$ cat config.mk
export PLATFORM = ihp-sg13g2
export DESIGN_NAME = cp0_exc_ctrl
export DESIGN_NICKNAME = d
export VERILOG_FILES = /design/src/rtl/cp0_exc_ctrl_pkg.sv /design/src/rtl/cp0_exc_arbiter.sv /design/src/rtl/cp0_exc_ctrl.sv
export SDC_FILE = /design/constraint.sdc
export NUM_CORES = 1
export LEC_CHECK = 0
export ABC_AREA = 1
export BUFFER_PORTS_ARGS = -buffer_cell sg13g2_buf_1
export CORE_MARGIN = 20
export CORE_UTILIZATION = 53
export CTS_BUF_LIST = sg13g2_buf_4
export CTS_CLUSTER_DIAMETER = 60
export DETAILED_ROUTE_END_ITERATION = 12
export PLACE_DENSITY_LB_ADDON = 0.1
export SLEW_MARGIN = 20
export SYNTH_ARGS = -nofsm -noshare
export SYNTH_HDL_FRONTEND = slang
export SYNTH_SLANG_ARGS = --single-unit
$ cat constraint.sdc
create_clock -name clk -period 2.6 [get_ports clk]
set_clock_uncertainty 0.1 [all_clocks]
set_input_delay 0.39 -clock clk [delete_from_list [all_inputs] [get_ports clk]]
set_output_delay 0.39 -clock clk [all_outputs]
set_load 0.005 [all_outputs]
$ cat src/rtl/cp0_exc_ctrl_pkg.sv
// Shared CP0 definitions: register numbers, field bit positions, exception codes.
package cp0_defs;

    // CP0 register numbers
    localparam logic [4:0] REG_SR    = 5'd12;
    localparam logic [4:0] REG_CAUSE = 5'd13;
    localparam logic [4:0] REG_EPC   = 5'd14;
    localparam logic [4:0] REG_PRID  = 5'd15;

    // Field bit positions within SR and Cause
    localparam int IM_HI   = 15;
    localparam int IM_LO   = 10;
    localparam int EXL     = 1;
    localparam int IE      = 0;
    localparam int BD      = 31;
    localparam int CODE_HI = 6;
    localparam int CODE_LO = 2;

    // Exception codes carried down the pipe
    typedef enum logic [4:0] {
        EXC_INT  = 5'd0,
        EXC_ADEL = 5'd4,
        EXC_ADES = 5'd5,
        EXC_RI   = 5'd10,
        EXC_OV   = 5'd12
    } exc_code_e;

    // EPC always holds a word-aligned address
    function automatic logic [31:0] word_align(input logic [31:0] addr);
        return addr & ~32'd3;
    endfunction

endpackage

$ cat src/rtl/cp0_exc_arbiter.sv
// Combinational interrupt/exception arbiter: decides whether the MEM-stage
// instruction is flushed this cycle and which ExcCode gets recorded.
module cp0_exc_arbiter
    import cp0_defs::*;
(
    input  logic [5:0] im,
    input  logic       exl,
    input  logic       ie,
    input  logic [5:0] hw_int,
    input  logic [4:0] exc_code,
    output logic       int_pend,
    output logic       exc_pend,
    output logic       req,
    output logic [4:0] next_code
);

    // Interrupts need an enabled line, global enable, and no handler in progress;
    // interrupts win over synchronous exceptions.
    always_comb begin
        int_pend  = (|(hw_int & im)) & ie & ~exl;
        exc_pend  = (exc_code != 5'd0) & ~exl;
        req       = int_pend | exc_pend;
        next_code = int_pend ? EXC_INT : exc_code;
    end

endmodule

$ cat src/rtl/cp0_exc_ctrl.sv
// CP0 register file (SR, Cause, EPC, PRId) with exception entry, mtc0 and eret.
module cp0_exc_ctrl
    import cp0_defs::*;
#(
    parameter logic [31:0] PRID       = 32'h2019_0007,
    parameter logic [31:0] HANDLER_PC = 32'h0000_4180
) (
    input  logic        clk,
    input  logic        reset,
    input  logic [4:0]  readAddr,
    input  logic [4:0]  writeAddr,
    input  logic [31:0] writeData,
    input  logic        CP0WE,
    input  logic        eret,
    input  logic [31:0] PC,
    input  logic [4:0]  excCode,
    input  logic        bd,
    input  logic [5:0]  HWInt,
    output logic        req,
    output logic [31:0] excPC,
    output logic [31:0] EPC,
    output logic [31:0] readData
);

    logic [5:0]  sr_im;
    logic        sr_exl;
    logic        sr_ie;
    logic        cause_bd;
    logic [5:0]  cause_ip;
    logic [4:0]  cause_code;
    logic [31:0] epc_q;

    logic        int_pend;
    logic        exc_pend;
    logic [4:0]  next_code;
    logic [31:0] sr_val;
    logic [31:0] cause_val;

    cp0_exc_arbiter u_arbiter (
        .im        (sr_im),
        .exl       (sr_exl),
        .ie        (sr_ie),
        .hw_int    (HWInt),
        .exc_code  (excCode),
        .int_pend  (int_pend),
        .exc_pend  (exc_pend),
        .req       (req),
        .next_code (next_code)
    );

    // Register state: exception entry squashes mtc0/eret; IP tracks HWInt every edge.
    // NOTE: async reset in the sensitivity list and <= for every state update so all
    // registers sample the same pre-edge values.
    always_ff @(posedge clk or posedge reset) begin
        if (reset) begin
            sr_im      <= '0;
            sr_exl     <= 1'b0;
            sr_ie      <= 1'b0;
            cause_bd   <= 1'b0;
            cause_ip   <= '0;
            cause_code <= '0;
            epc_q      <= '0;
        end else begin
            cause_ip <= HWInt;
            if (req) begin
                sr_exl     <= 1'b1;
                cause_code <= next_code;
                cause_bd   <= bd;
                epc_q      <= word_align(bd ? PC - 32'd4 : PC);
            end else begin
                if (CP0WE && writeAddr == REG_SR) begin
                    sr_im  <= writeData[IM_HI:IM_LO];
                    sr_exl <= writeData[EXL];
                    sr_ie  <= writeData[IE];
                end
                if (CP0WE && writeAddr == REG_EPC) begin
                    epc_q <= word_align(writeData);
                end
                // NOTE: placed after the mtc0 write so that, within this block, the
                // later non-blocking assignment to sr_exl wins when both hit SR.
                if (eret) begin
                    sr_exl <= 1'b0;
                end
            end
        end
    end

    // Assemble architectural register views and the mfc0 read mux.
    // NOTE: every output gets a default first so no path leaves a latch.
    always_comb begin
        sr_val                   = '0;
        sr_val[IM_HI:IM_LO]      = sr_im;
        sr_val[EXL]              = sr_exl;
        sr_val[IE]               = sr_ie;
        cause_val                = '0;
        cause_val[BD]            = cause_bd;
        cause_val[IM_HI:IM_LO]   = cause_ip;
        cause_val[CODE_HI:CODE_LO] = cause_code;
        readData = '0;
        case (readAddr)
            REG_SR:    readData = sr_val;
            REG_CAUSE: readData = cause_val;
            REG_EPC:   readData = epc_q;
            REG_PRID:  readData = PRID;
            default:   readData = '0;
        endcase
    end

    // Fetch redirect: handler on exception entry, otherwise EPC for eret.
    assign EPC   = epc_q;
    assign excPC = req ? HANDLER_PC : epc_q;

endmodule

==> impl_results.md, run 1 <==
* Share of layout cells above drive strength 1 at 3.736%
* Detailed Routing Iterations Pass 1 at 4
* Vias in the first global route at 3813
* Clk sinks at 50
* Tapcell count at 0
* Ant. Diodes at 0
* Routed Wire Length at 17.07 mm
* Post-synthesis instance total at 489
* Clk root buf: buf_4
* Max Fclk at 449.6 MHz
* Worst-path fanout max at 8
* Die Wd at 146.9 um
* Overall die height at 146.9 um
* # rows at 27
* RSZ-0062 raised after global routing: no
* Crit path required time at 2.11 ns
* Clock share of power at 10.1%
* Power per cell area at 411.2 nW/um^2
* Max-slew headroom at 85.91%
* P_int at 2.080 mW
* Period minus WS final at 2.224 ns
* Seq pwr share at 51.0%
* Grt total ovfl at 0
* Status: completed
* Dpl cell area at 7405 sq um
* Die Area at 21580 sq um
* Max-cap violation count at 0
* Core ar. at 10880 sq um
* Yosys warns at 1
* Drt wl/cell at 24.52 um
* Routability cong. at 0.6121
* Longest Clk Path Bufs at 2
* Setup Buffers After CTS at 0
* Setup_tns at 0 ns
* DR iter-0 viols at 196
* Switching portion of total power at 33.14%
* Slowest stage cell, crit path: nand2_1
* Fin nets at 782
* Finish-stage setup viols at 0
* Prevailing post-synth register cell: dfrbpq_1
* Final Instance Area at 7568 sq um
* CP Class: in2out
* Final ANT Viol Nets at 0
* Critical path capture point type: primary output
* Tot GR Track Use at 10.66%
* Clock transition at the registers of the reported paths at 0.05 ns
* Total CTS buffers at 9
* Final Cycle Share at 85.55%
* Via density at 5.397
* Max Slew Vio Count at 0
* Insertion delay to the later sink of the worst-skew pair at 0.24 ns
* CP Buf/Inv Count at 4
* Post-synthesis sequential area ratio at 40.43%
* Post-DP HPWL at 14.81 mm
* Worst endpoint data arrival time at 1.73 ns
* CTS tree: built
* Crit path cell chain: buf_1 -> nand2_1 -> nand3_1 -> o21ai_1 -> nand2_1 -> buf_1 -> buf_1 -> nor2_1 -> buf_1
* Via Count at 3756
* CTS hold repair buffers at 0
* Netlist cell types at 29
* Largest net degree at the start of global routing at 9
* Area delta synth->final at 24.92%
* Port Buffers at 180
* Max-fanout violation count at 0
* Most used cell, CP: buf_1
* Critical Path Start Type: input pin
* Netlist Area Pre-Place at 6058 sq um
* CP peak stage delay at 0.32 ns
* Initial Util at 55.71%
* Cts repair resizes at 0
* Metal2 wire length at 8.745 mm
* Detailed-route DRC error count at 0
* Psw at 1.031 mW
* Worst Max-Slew Pin Slew at 0.3533 ns
* Metal3 WL at 7.902 mm
* Initial antenna violation count at 0
* IO Count at 187
* Length of routed Metal4 wiring at 422 um
* H-Tree Depth at 3
* Fin. Hold Viols at 0
* Combinational share of power at 39.0%
* Hold crit path type: in2reg
* Register bit total from synthesis at 50
* Leakage Power at 233.4 nW
* Cell family with most CP delay: simple AND/OR/NAND/NOR gates
* Maximum vdd drop at 3.810 mV
* FILL cells at 606
* Avg Cell Area, Syn at 12.39 sq um
* First-pass GRT wire length at 25.60 mm
[path summary, 6_finish.rpt]
kind	depth (start not counted)	start	slack [ns]	endpoint
max	9	HWInt[4]	0.38	excPC[17]
min	1	HWInt[0]	0.14	cause_ip[0]$_DFF_PP0_
max reg2reg	10	sr_im[3]$_DFFE_PP0P_	0.65	EPC[27]$_DFFE_PP0P_
min reg2reg	2	EPC[21]$_DFFE_PP0P_	0.21	EPC[21]$_DFFE_PP0P_
max in group asynchronous	4	reset	1.47	cause_code[1]$_DFFE_PP0P_
min in group asynchronous	2	reset	0.36	EPC[11]$_DFFE_PP0P_
[area by class of cell]
type	count	area [sq um]	area share (%)
clock inverter	6	32.66	0.4316
inverter	65	364.7	4.819
tie	4	29.03	0.3836
multi-input combinational	345	2979	39.37
timing repair buffer	217	1582	20.91
sequential	50	2449	32.37
clock buffer	9	130.6	1.726
[metrics by stage]
| stage | std cells | worst slack, ns | util [%] | hold WS (ns) | power, mW |
|---|---|---|---|---|---|
| final | 696 | 0.3756 | 69.59 | 0.1420 | 3.112 |
| after floorplan | 492 | 0.9385 | - | 0.1767 | 2.288 |
| after global placement | 681 | 0.4357 | 68.08 | 0.1895 | 2.771 |
| after CTS | 696 | 0.3706 | 69.59 | 0.1308 | 3.132 |
| after global routing | 696 | 0.1925 | 69.59 | 0.1185 | 3.332 |
| after detailed placement | 681 | 0.3789 | 68.08 | 0.1919 | 2.822 |
[power by group through the flow]
stage          Combinational [mW]  Sequential (mW)  Clock, mW
3_3_place_gp                 1.18             1.59          0
2_1_floorplan               0.707             1.58          0
3_5_place_dp                 1.22             1.60          0
4_1_cts                      1.23             1.59      0.319
5_1_grt                      1.38             1.61      0.343
6_report                     1.21             1.59      0.313
[cell usage in the layout (no fill, tap or decap), drive strengths merged]
cell type	n
nand2b	12
nor3	11
buf	226
nor2	87
mux2	2
xnor2	4
a22oi	14
nor4	2
nor2b	13
nand3	27
nand4	2
a21oi	28
and2	4
inv	71
o21ai	53
dfrbpq	50
nand3b	1
nand2	82
tielo	4
a21o	2
a221oi	1
[state kept, by name, indices dropped and copies added (netlist names)]
| register | cells |
|---|---|
| EPC | 30 |
| cause_bd | 1 |
| cause_code | 5 |
| cause_ip | 6 |
| sr_exl | 1 |
| sr_ie | 1 |
| sr_im | 6 |
[routing by layer]
layer / track usage (%) / share of wire, % / vias to the layer above
Metal4: 0 / 2.5 / 0
Metal5: 0 / 0 / -
Metal2: 26.60 / 51 / 1678
Metal3: 17.18 / 46 / 67
Metal1: - / - / 2011
[cell usage after synthesis, types with 3 or more instances]
cell type  count  area share, %
a21oi_1       27            4.0
dfrbpq_1      50             40
nor2_1        82            9.8
nor3_1         8            1.2
a22oi_1       14            2.5
nor2_2         5           0.90
nor2b_1       10            1.5
xnor2_1        4           0.96
buf_2         10            1.5
nand2_1       82            9.8
inv_1         63            5.7
o21ai_1       53            7.9
buf_4          5            1.2
nand2b_1      10            1.5
and2_1         4           0.60
buf_1         13            1.6
nor3_2         3           0.81
nor2b_2        3           0.63
nand3_1       27            4.0
[kinds of logic after synthesis]
group	after synthesis	synth area share (%)
buffers and inverters	93	10.27
AO/OA/AOI/OAI	98	15.39
other	1	0.1198
multiplexers	2	0.5990
XOR/XNOR	4	0.9585
AND/OR/NAND/NOR	241	32.23
flip-flops	50	40.43
Note: power is estimated with default switching activity, not from simulation.
==> run 2: changes to the inputs <==
--- a/config.mk
+++ b/config.mk
@@ -12,8 +12,11 @@
 export CTS_BUF_LIST = sg13g2_buf_4
 export CTS_CLUSTER_DIAMETER = 60
 export DETAILED_ROUTE_END_ITERATION = 12
+export GPL_TIMING_DRIVEN = 0
 export PLACE_DENSITY_LB_ADDON = 0.1
+export REMOVE_ABC_BUFFERS = 1
 export SLEW_MARGIN = 20
 export SYNTH_ARGS = -nofsm -noshare
 export SYNTH_HDL_FRONTEND = slang
 export SYNTH_SLANG_ARGS = --single-unit
+export TNS_END_PERCENT = 5
==> impl_results.md, run 2 (synthesis results as in run 1) <==
* Status: completed
* Detailed-route DRC error count at 0 (unchanged)
* Die Wd at 146.9 um (unchanged)
* Critical Path Start Type: input pin
* Routability cong. at 0.5733 (-6.3%)
* Longest Clk Path Bufs at 2 (unchanged)
* Crit path required time at 2.11 ns (about the same)
* Routed Wire Length at 17.88 mm (+4.8%)
* Tapcell count at 0 (unchanged)
* Max-slew headroom at 83.93% (-2.0 points)
* Max Fclk at 417.8 MHz (-7.1%)
* Via density at 5.478 (+1.5%)
* Core ar. at 10880 sq um (unchanged)
* First-pass GRT wire length at 26.75 mm (+4.5%)
* Most used cell, CP: buf_1
* CP Buf/Inv Count at 9 (+5)
* Vias in the first global route at 3797 (-0.42%)
* IO Count at 187 (unchanged)
* Cell family with most CP delay: buffers and inverters
* Post-Layout Cell Count at 703 (+1.0%)
* Dpl cell area at 7441 sq um (+0.49%)
* Total power at 3.127 mW (+0.48%)
* Clk root buf: buf_4
* PnR worst setup slack at 0.2063 ns (-0.1693 ns)
* Final Cycle Share at 92.07% (+6.5 points)
* Hold crit path type: in2reg
* Overall die height at 146.9 um (unchanged)
* Port Buffers at 180 (unchanged)
* Worst Max-Slew Pin Slew at 0.4030 ns (+0.04977 ns)
* Area delta synth->final at 25.73%
* Inst Count DP at 687 (+0.88%)
* Commonest non-fill, non-tap cell in the layout: buf_1
* RSZ-0062 raised after global routing: no
* Clock transition at the registers of the reported paths at 0.05 ns (about the same)
* Tot GR Track Use at 11.18% (+0.52 points)
* Power per cell area at 410.5 nW/um^2 (-0.17%)
* Crit path cell chain: buf_1 -> nand2_1 -> nand3_1 -> o21ai_1 -> nand2_1 -> buf_1 -> buf_1 -> buf_2 -> inv_4 -> buf_1 -> buf_2 -> buf_2 -> nand2_1 -> buf_1
* H-Tree Depth at 3 (unchanged)
* Via Count at 3851 (+2.5%)
* # rows at 27 (unchanged)
* DR iter-0 viols at 292 (+49%)
* Grt total ovfl at 0 (unchanged)
* GRT busiest layer: Metal2
* Largest net degree at the start of global routing at 9 (unchanged)
* Grt Metal2 use at 30.06% (+3.5 points)
* Routing usage on Metal4 at 0% (unchanged)
* Post-DP HPWL at 15.41 mm (+4.1%)
* Initial antenna violation count at 0 (unchanged)
* Leakage Power at 230.6 nW (-1.2%)
* Period minus WS final at 2.394 ns (+0.1693 ns)
* Fin. Hold Viols at 0 (unchanged)
* Metal3 usage at 16.36% (-0.81 points)
* Drt wl/cell at 25.44 um (+3.7%)
* Fin nets at 789 (+0.90%)
* Finish-stage setup viols at 0 (unchanged)
* Max reg flops at 30 (unchanged)
* Max-cap violation count at 0 (unchanged)
* Initial Util at 55.71% (unchanged)
* CTS hold repair buffers at 0 (unchanged)
* Critical path capture point type: primary output
* Ant. Diodes at 0 (unchanged)
* Detailed Routing Iterations Pass 1 at 4 (unchanged)
* Share of layout cells above drive strength 1 at 3.983% (+0.25 points)
* Total CTS buffers at 9 (unchanged)
* CP peak stage delay at 0.16 ns (-0.16 ns)
* Slowest stage cell, crit path: o21ai_1
* Max Slew Vio Count at 0 (unchanged)
* Pre-CTS WS at -0.1180 ns (-0.4969 ns)
* Clk sinks at 50 (unchanged)
* Final Instance Area at 7617 sq um (+0.65%)
* Most frequent cells in the layout: 221 x buf_1, 82 x nand2_1, 82 x nor2_1
* Maximum vdd drop at 3.549 mV (-6.9%)
* CP Class: in2out
* Worst endpoint data arrival time at 1.90 ns (+0.17 ns)
* Die Area at 21580 sq um (unchanged)
* Final ANT Viol Nets at 0 (unchanged)
* Max-fanout violation count at 0 (unchanged)
* CTS tree: built
* Worst-path fanout max at 8 (unchanged)
* Insertion delay to the later sink of the worst-skew pair at 0.23 ns (about the same)
[run 2: cell types whose count changed in the layout (fill, tap and decap cells not counted)]
cell and change:
buf_1 +5, buf_4 -1, buf_2 +3
[run 2: per-stage QoR]
| step | util, % | hold slack, ns | TNS, ns |
|---|---|---|---|
| after floorplan | - | 0.1767 | -5.944 |
| after global placement | 65.55 | 0.1912 | -60.61 |
| after detailed placement | 68.42 | 0.1936 | -0.1262 |
| after CTS | 69.99 | 0.1325 | 0 |
| after global routing | 70.04 | 0.1273 | 0 |
| final | 70.04 | 0.1505 | 0 |
[run 2: final cells by class]
class	count	area [sq um]
fillers	604	3259
multi-input cells	345	2979
flip-flops and latches	50	2449
repair buffers	224	1631
inverters	65	364.7
clock buffers	9	130.6
clock inverters	6	32.66
tie cells	4	29.03
[run 2: worst paths after layout]
kind                                                   to  cells past startpoint                       from  slack (ns)
worst max register to register       sr_im[0]$_DFFE_PP0P_                     13       sr_im[3]$_DFFE_PP0P_        0.48
worst min register to register  cause_code[0]$_DFFE_PP0P_                      2  cause_code[0]$_DFFE_PP0P_        0.21
worst min-delay path                cause_ip[3]$_DFF_PP0_                      1                   HWInt[3]        0.15
worst max-delay path                             excPC[7]                     14                   HWInt[4]        0.21
max in group asynchronous             EPC[22]$_DFFE_PP0P_                      4                      reset        1.59
min in group asynchronous              EPC[8]$_DFFE_PP0P_                      3                      reset        0.42
[run 2: where the power goes]
group	switching (mW)	internal, mW
sequential	0.118	1.47
combinational	0.751	0.479
clock	0.175	0.135
total	1.04	2.08
[run 2: layer usage]
layer	routed length, um	up-vias
Metal5	0	-
Metal4	665	0
Metal3	7449	112
Metal2	9767	1719
Metal1	-	2020
[run 2: what timing repair did]
item	CTS	global route
gates resized for setup	0	3
pin swaps	1	0
setup endpoints to repair	2	2
setup buffers	1	0
==> run 3: changes to the inputs <==
==> constraint.sdc (replaced) <==
create_clock -name clk -period 2.8 [get_ports clk]
set_clock_uncertainty 0.1 [all_clocks]
set_input_delay 0.42 -clock clk [delete_from_list [all_inputs] [get_ports clk]]
set_output_delay 0.42 -clock clk [all_outputs]
set_load 0.005 [all_outputs]
==> impl_results.md, run 3 (synthesis results as in run 1) <==
* Longest Clk Path Bufs at 2 (unchanged)
* Routed Wire Length at 17.88 mm (about the same)
* Status: completed
* Finish-stage setup viols at 0 (unchanged)
* Worst-path fanout max at 8 (unchanged)
* Max-fanout violation count at 0 (unchanged)
* Vias in the first global route at 3782 (-0.40%)
* Final ANT Viol Nets at 0 (unchanged)
* Share of layout cells above drive strength 1 at 3.551% (-0.43 points)
* Period minus WS final at 2.635 ns
* Leakage Power at 229.7 nW (-0.39%)
* Crit path cell chain: buf_1 -> nand2_1 -> nand3_1 -> o21ai_1 -> nand2_1 -> buf_1 -> buf_1 -> buf_1 -> inv_4 -> buf_1 -> buf_1 -> buf_1 -> nand2_1 -> buf_1
* CTS tree: built
* IO Count at 187 (unchanged)
* CP Buf/Inv Count at 9 (unchanged)
* Most used cell, CP: buf_1
* Critical Path Start Type: input pin
* Final Cycle Share at 94.10%
* Pre-CTS WS at 0.02203 ns (+0.1400 ns)
* Fin. Hold Viols at 0 (unchanged)
* Post-DP HPWL at 15.41 mm (unchanged)
* Most frequent cells in the layout: 225 x buf_1, 82 x nand2_1, 82 x nor2_1
* Clk root buf: buf_4
* Tot GR Track Use at 11.17% (about the same)
* Initial antenna violation count at 0 (unchanged)
* PnR worst setup slack at 0.1653 ns (-0.04097 ns)
* Die Wd at 146.9 um (unchanged)
* Clk sinks at 50 (unchanged)
* Crit path required time at 2.28 ns (+0.17 ns)
* Initial Util at 55.71% (unchanged)
* FILL cells at 608 (+0.66%)
* Routability cong. at 0.5733 (unchanged)
* Min Hold Slack at 0.1808 ns (+0.03031 ns)
* DR iter-0 viols at 290 (-0.68%)
* Largest net degree at the start of global routing at 9 (unchanged)
* Hold crit path type: in2reg
* CP Class: in2out
* Power per cell area at 381.4 nW/um^2 (-7.1%)
* Critical path capture point type: primary output
* Max-cap violation count at 0 (unchanged)
* Total power at 2.905 mW (-7.1%)
* Grt total ovfl at 0 (unchanged)
* Commonest non-fill, non-tap cell in the layout: buf_1
* Setup Buffers After CTS at 0 (-1)
* Overall die height at 146.9 um (unchanged)
* Ant. Diodes at 0 (unchanged)
* Tapcell count at 0 (unchanged)
* Core ar. at 10880 sq um (unchanged)
* Die Area at 21580 sq um (unchanged)
* Worst endpoint data arrival time at 2.11 ns (+0.21 ns)
* H-Tree Depth at 3 (unchanged)
* Maximum vdd drop at 3.367 mV (-5.1%)
* Max reg flops at 30 (unchanged)
* Fin nets at 790 (+0.13%)
* Cts repair resizes at 0 (unchanged)
* Via Count at 3885 (+0.88%)
* Area delta synth->final at 25.76% (about the same)
* CTS hold repair buffers at 0 (unchanged)
* Detailed-route DRC error count at 0 (unchanged)
* Final Util at 70.05% (about the same)
* Insertion delay to the later sink of the worst-skew pair at 0.23 ns (about the same)
* Cell family with most CP delay: buffers and inverters
* Drt wl/cell at 25.39 um (-0.18%)
* Slowest stage cell, crit path: o21ai_1
* Detailed Routing Iterations Pass 1 at 4 (unchanged)
* Max Fclk at 379.6 MHz
* Worst Max-Slew Pin Slew at 0.3915 ns (-0.01153 ns)
* Sequential Area at 2449 sq um (unchanged)
* Footprint of the multi-input gates at 2979 sq um (unchanged)
* RSZ-0062 raised after global routing: no
* Max Slew Vio Count at 0 (unchanged)
* CP peak stage delay at 0.19 ns (+0.03 ns)
* Port Buffers at 180 (unchanged)
* # rows at 27 (unchanged)
* Clock transition at the registers of the reported paths at 0.05 ns (about the same)
* Max-slew headroom at 84.39% (+0.46 points)
* First-pass GRT wire length at 26.73 mm (about the same)
* Total CTS buffers at 9 (unchanged)
* Via density at 5.518 (+0.74%)
-- run 3: area by class of cell --
type | instances | share of cell area [%]
multi-input cells | 345 | 39.10
flip-flops and latches | 50 | 32.15
repair buffers | 225 | 21.43
inverters | 65 | 4.787
clock buffers | 9 | 1.715
clock inverters | 6 | 0.4287
tie cells | 4 | 0.3810
-- run 3: where the power goes --
| group | switching [mW] | internal [mW] |
|---|---|---|
| logic | 0.703 | 0.442 |
| registers | 0.110 | 1.36 |
| clock network | 0.162 | 0.125 |
| total | 0.975 | 1.93 |
-- run 3: final timing paths --
| kind | from | endpoint | slack (ns) | depth (start not counted) |
|---|---|---|---|---|
| setup / recovery | HWInt[4] | excPC[7] | 0.17 | 14 |
| hold / removal | HWInt[3] | cause_ip[3]$_DFF_PP0_ | 0.18 | 1 |
| setup reg to reg | sr_im[3]$_DFFE_PP0P_ | sr_im[0]$_DFFE_PP0P_ | 0.60 | 13 |
| hold reg to reg | cause_code[4]$_DFFE_PP0P_ | cause_code[4]$_DFFE_PP0P_ | 0.21 | 2 |
| max in group asynchronous | reset | EPC[22]$_DFFE_PP0P_ | 1.76 | 4 |
| min in group asynchronous | reset | EPC[8]$_DFFE_PP0P_ | 0.44 | 3 |
-- run 3: per-layer routing --
layer	vias to the layer above	routed length [um]	GRT usage [%]
Metal1	2021	-	-
Metal2	1742	9668	30.08
Metal3	119	7462	16.33
Metal4	3	725	0
Metal5	-	19	0
-- run 3: metrics by stage --
stage / setup TNS [ns] / cell area [sq um] / instances
finish: 0 / 7619 / 704
global route: 0 / 7619 / 704
CTS: 0 / 7604 / 702
detailed placement: 0 / 7441 / 687
global placement: -48.79 / 7129 / 644
floorplan: -1.334 / 5822 / 464
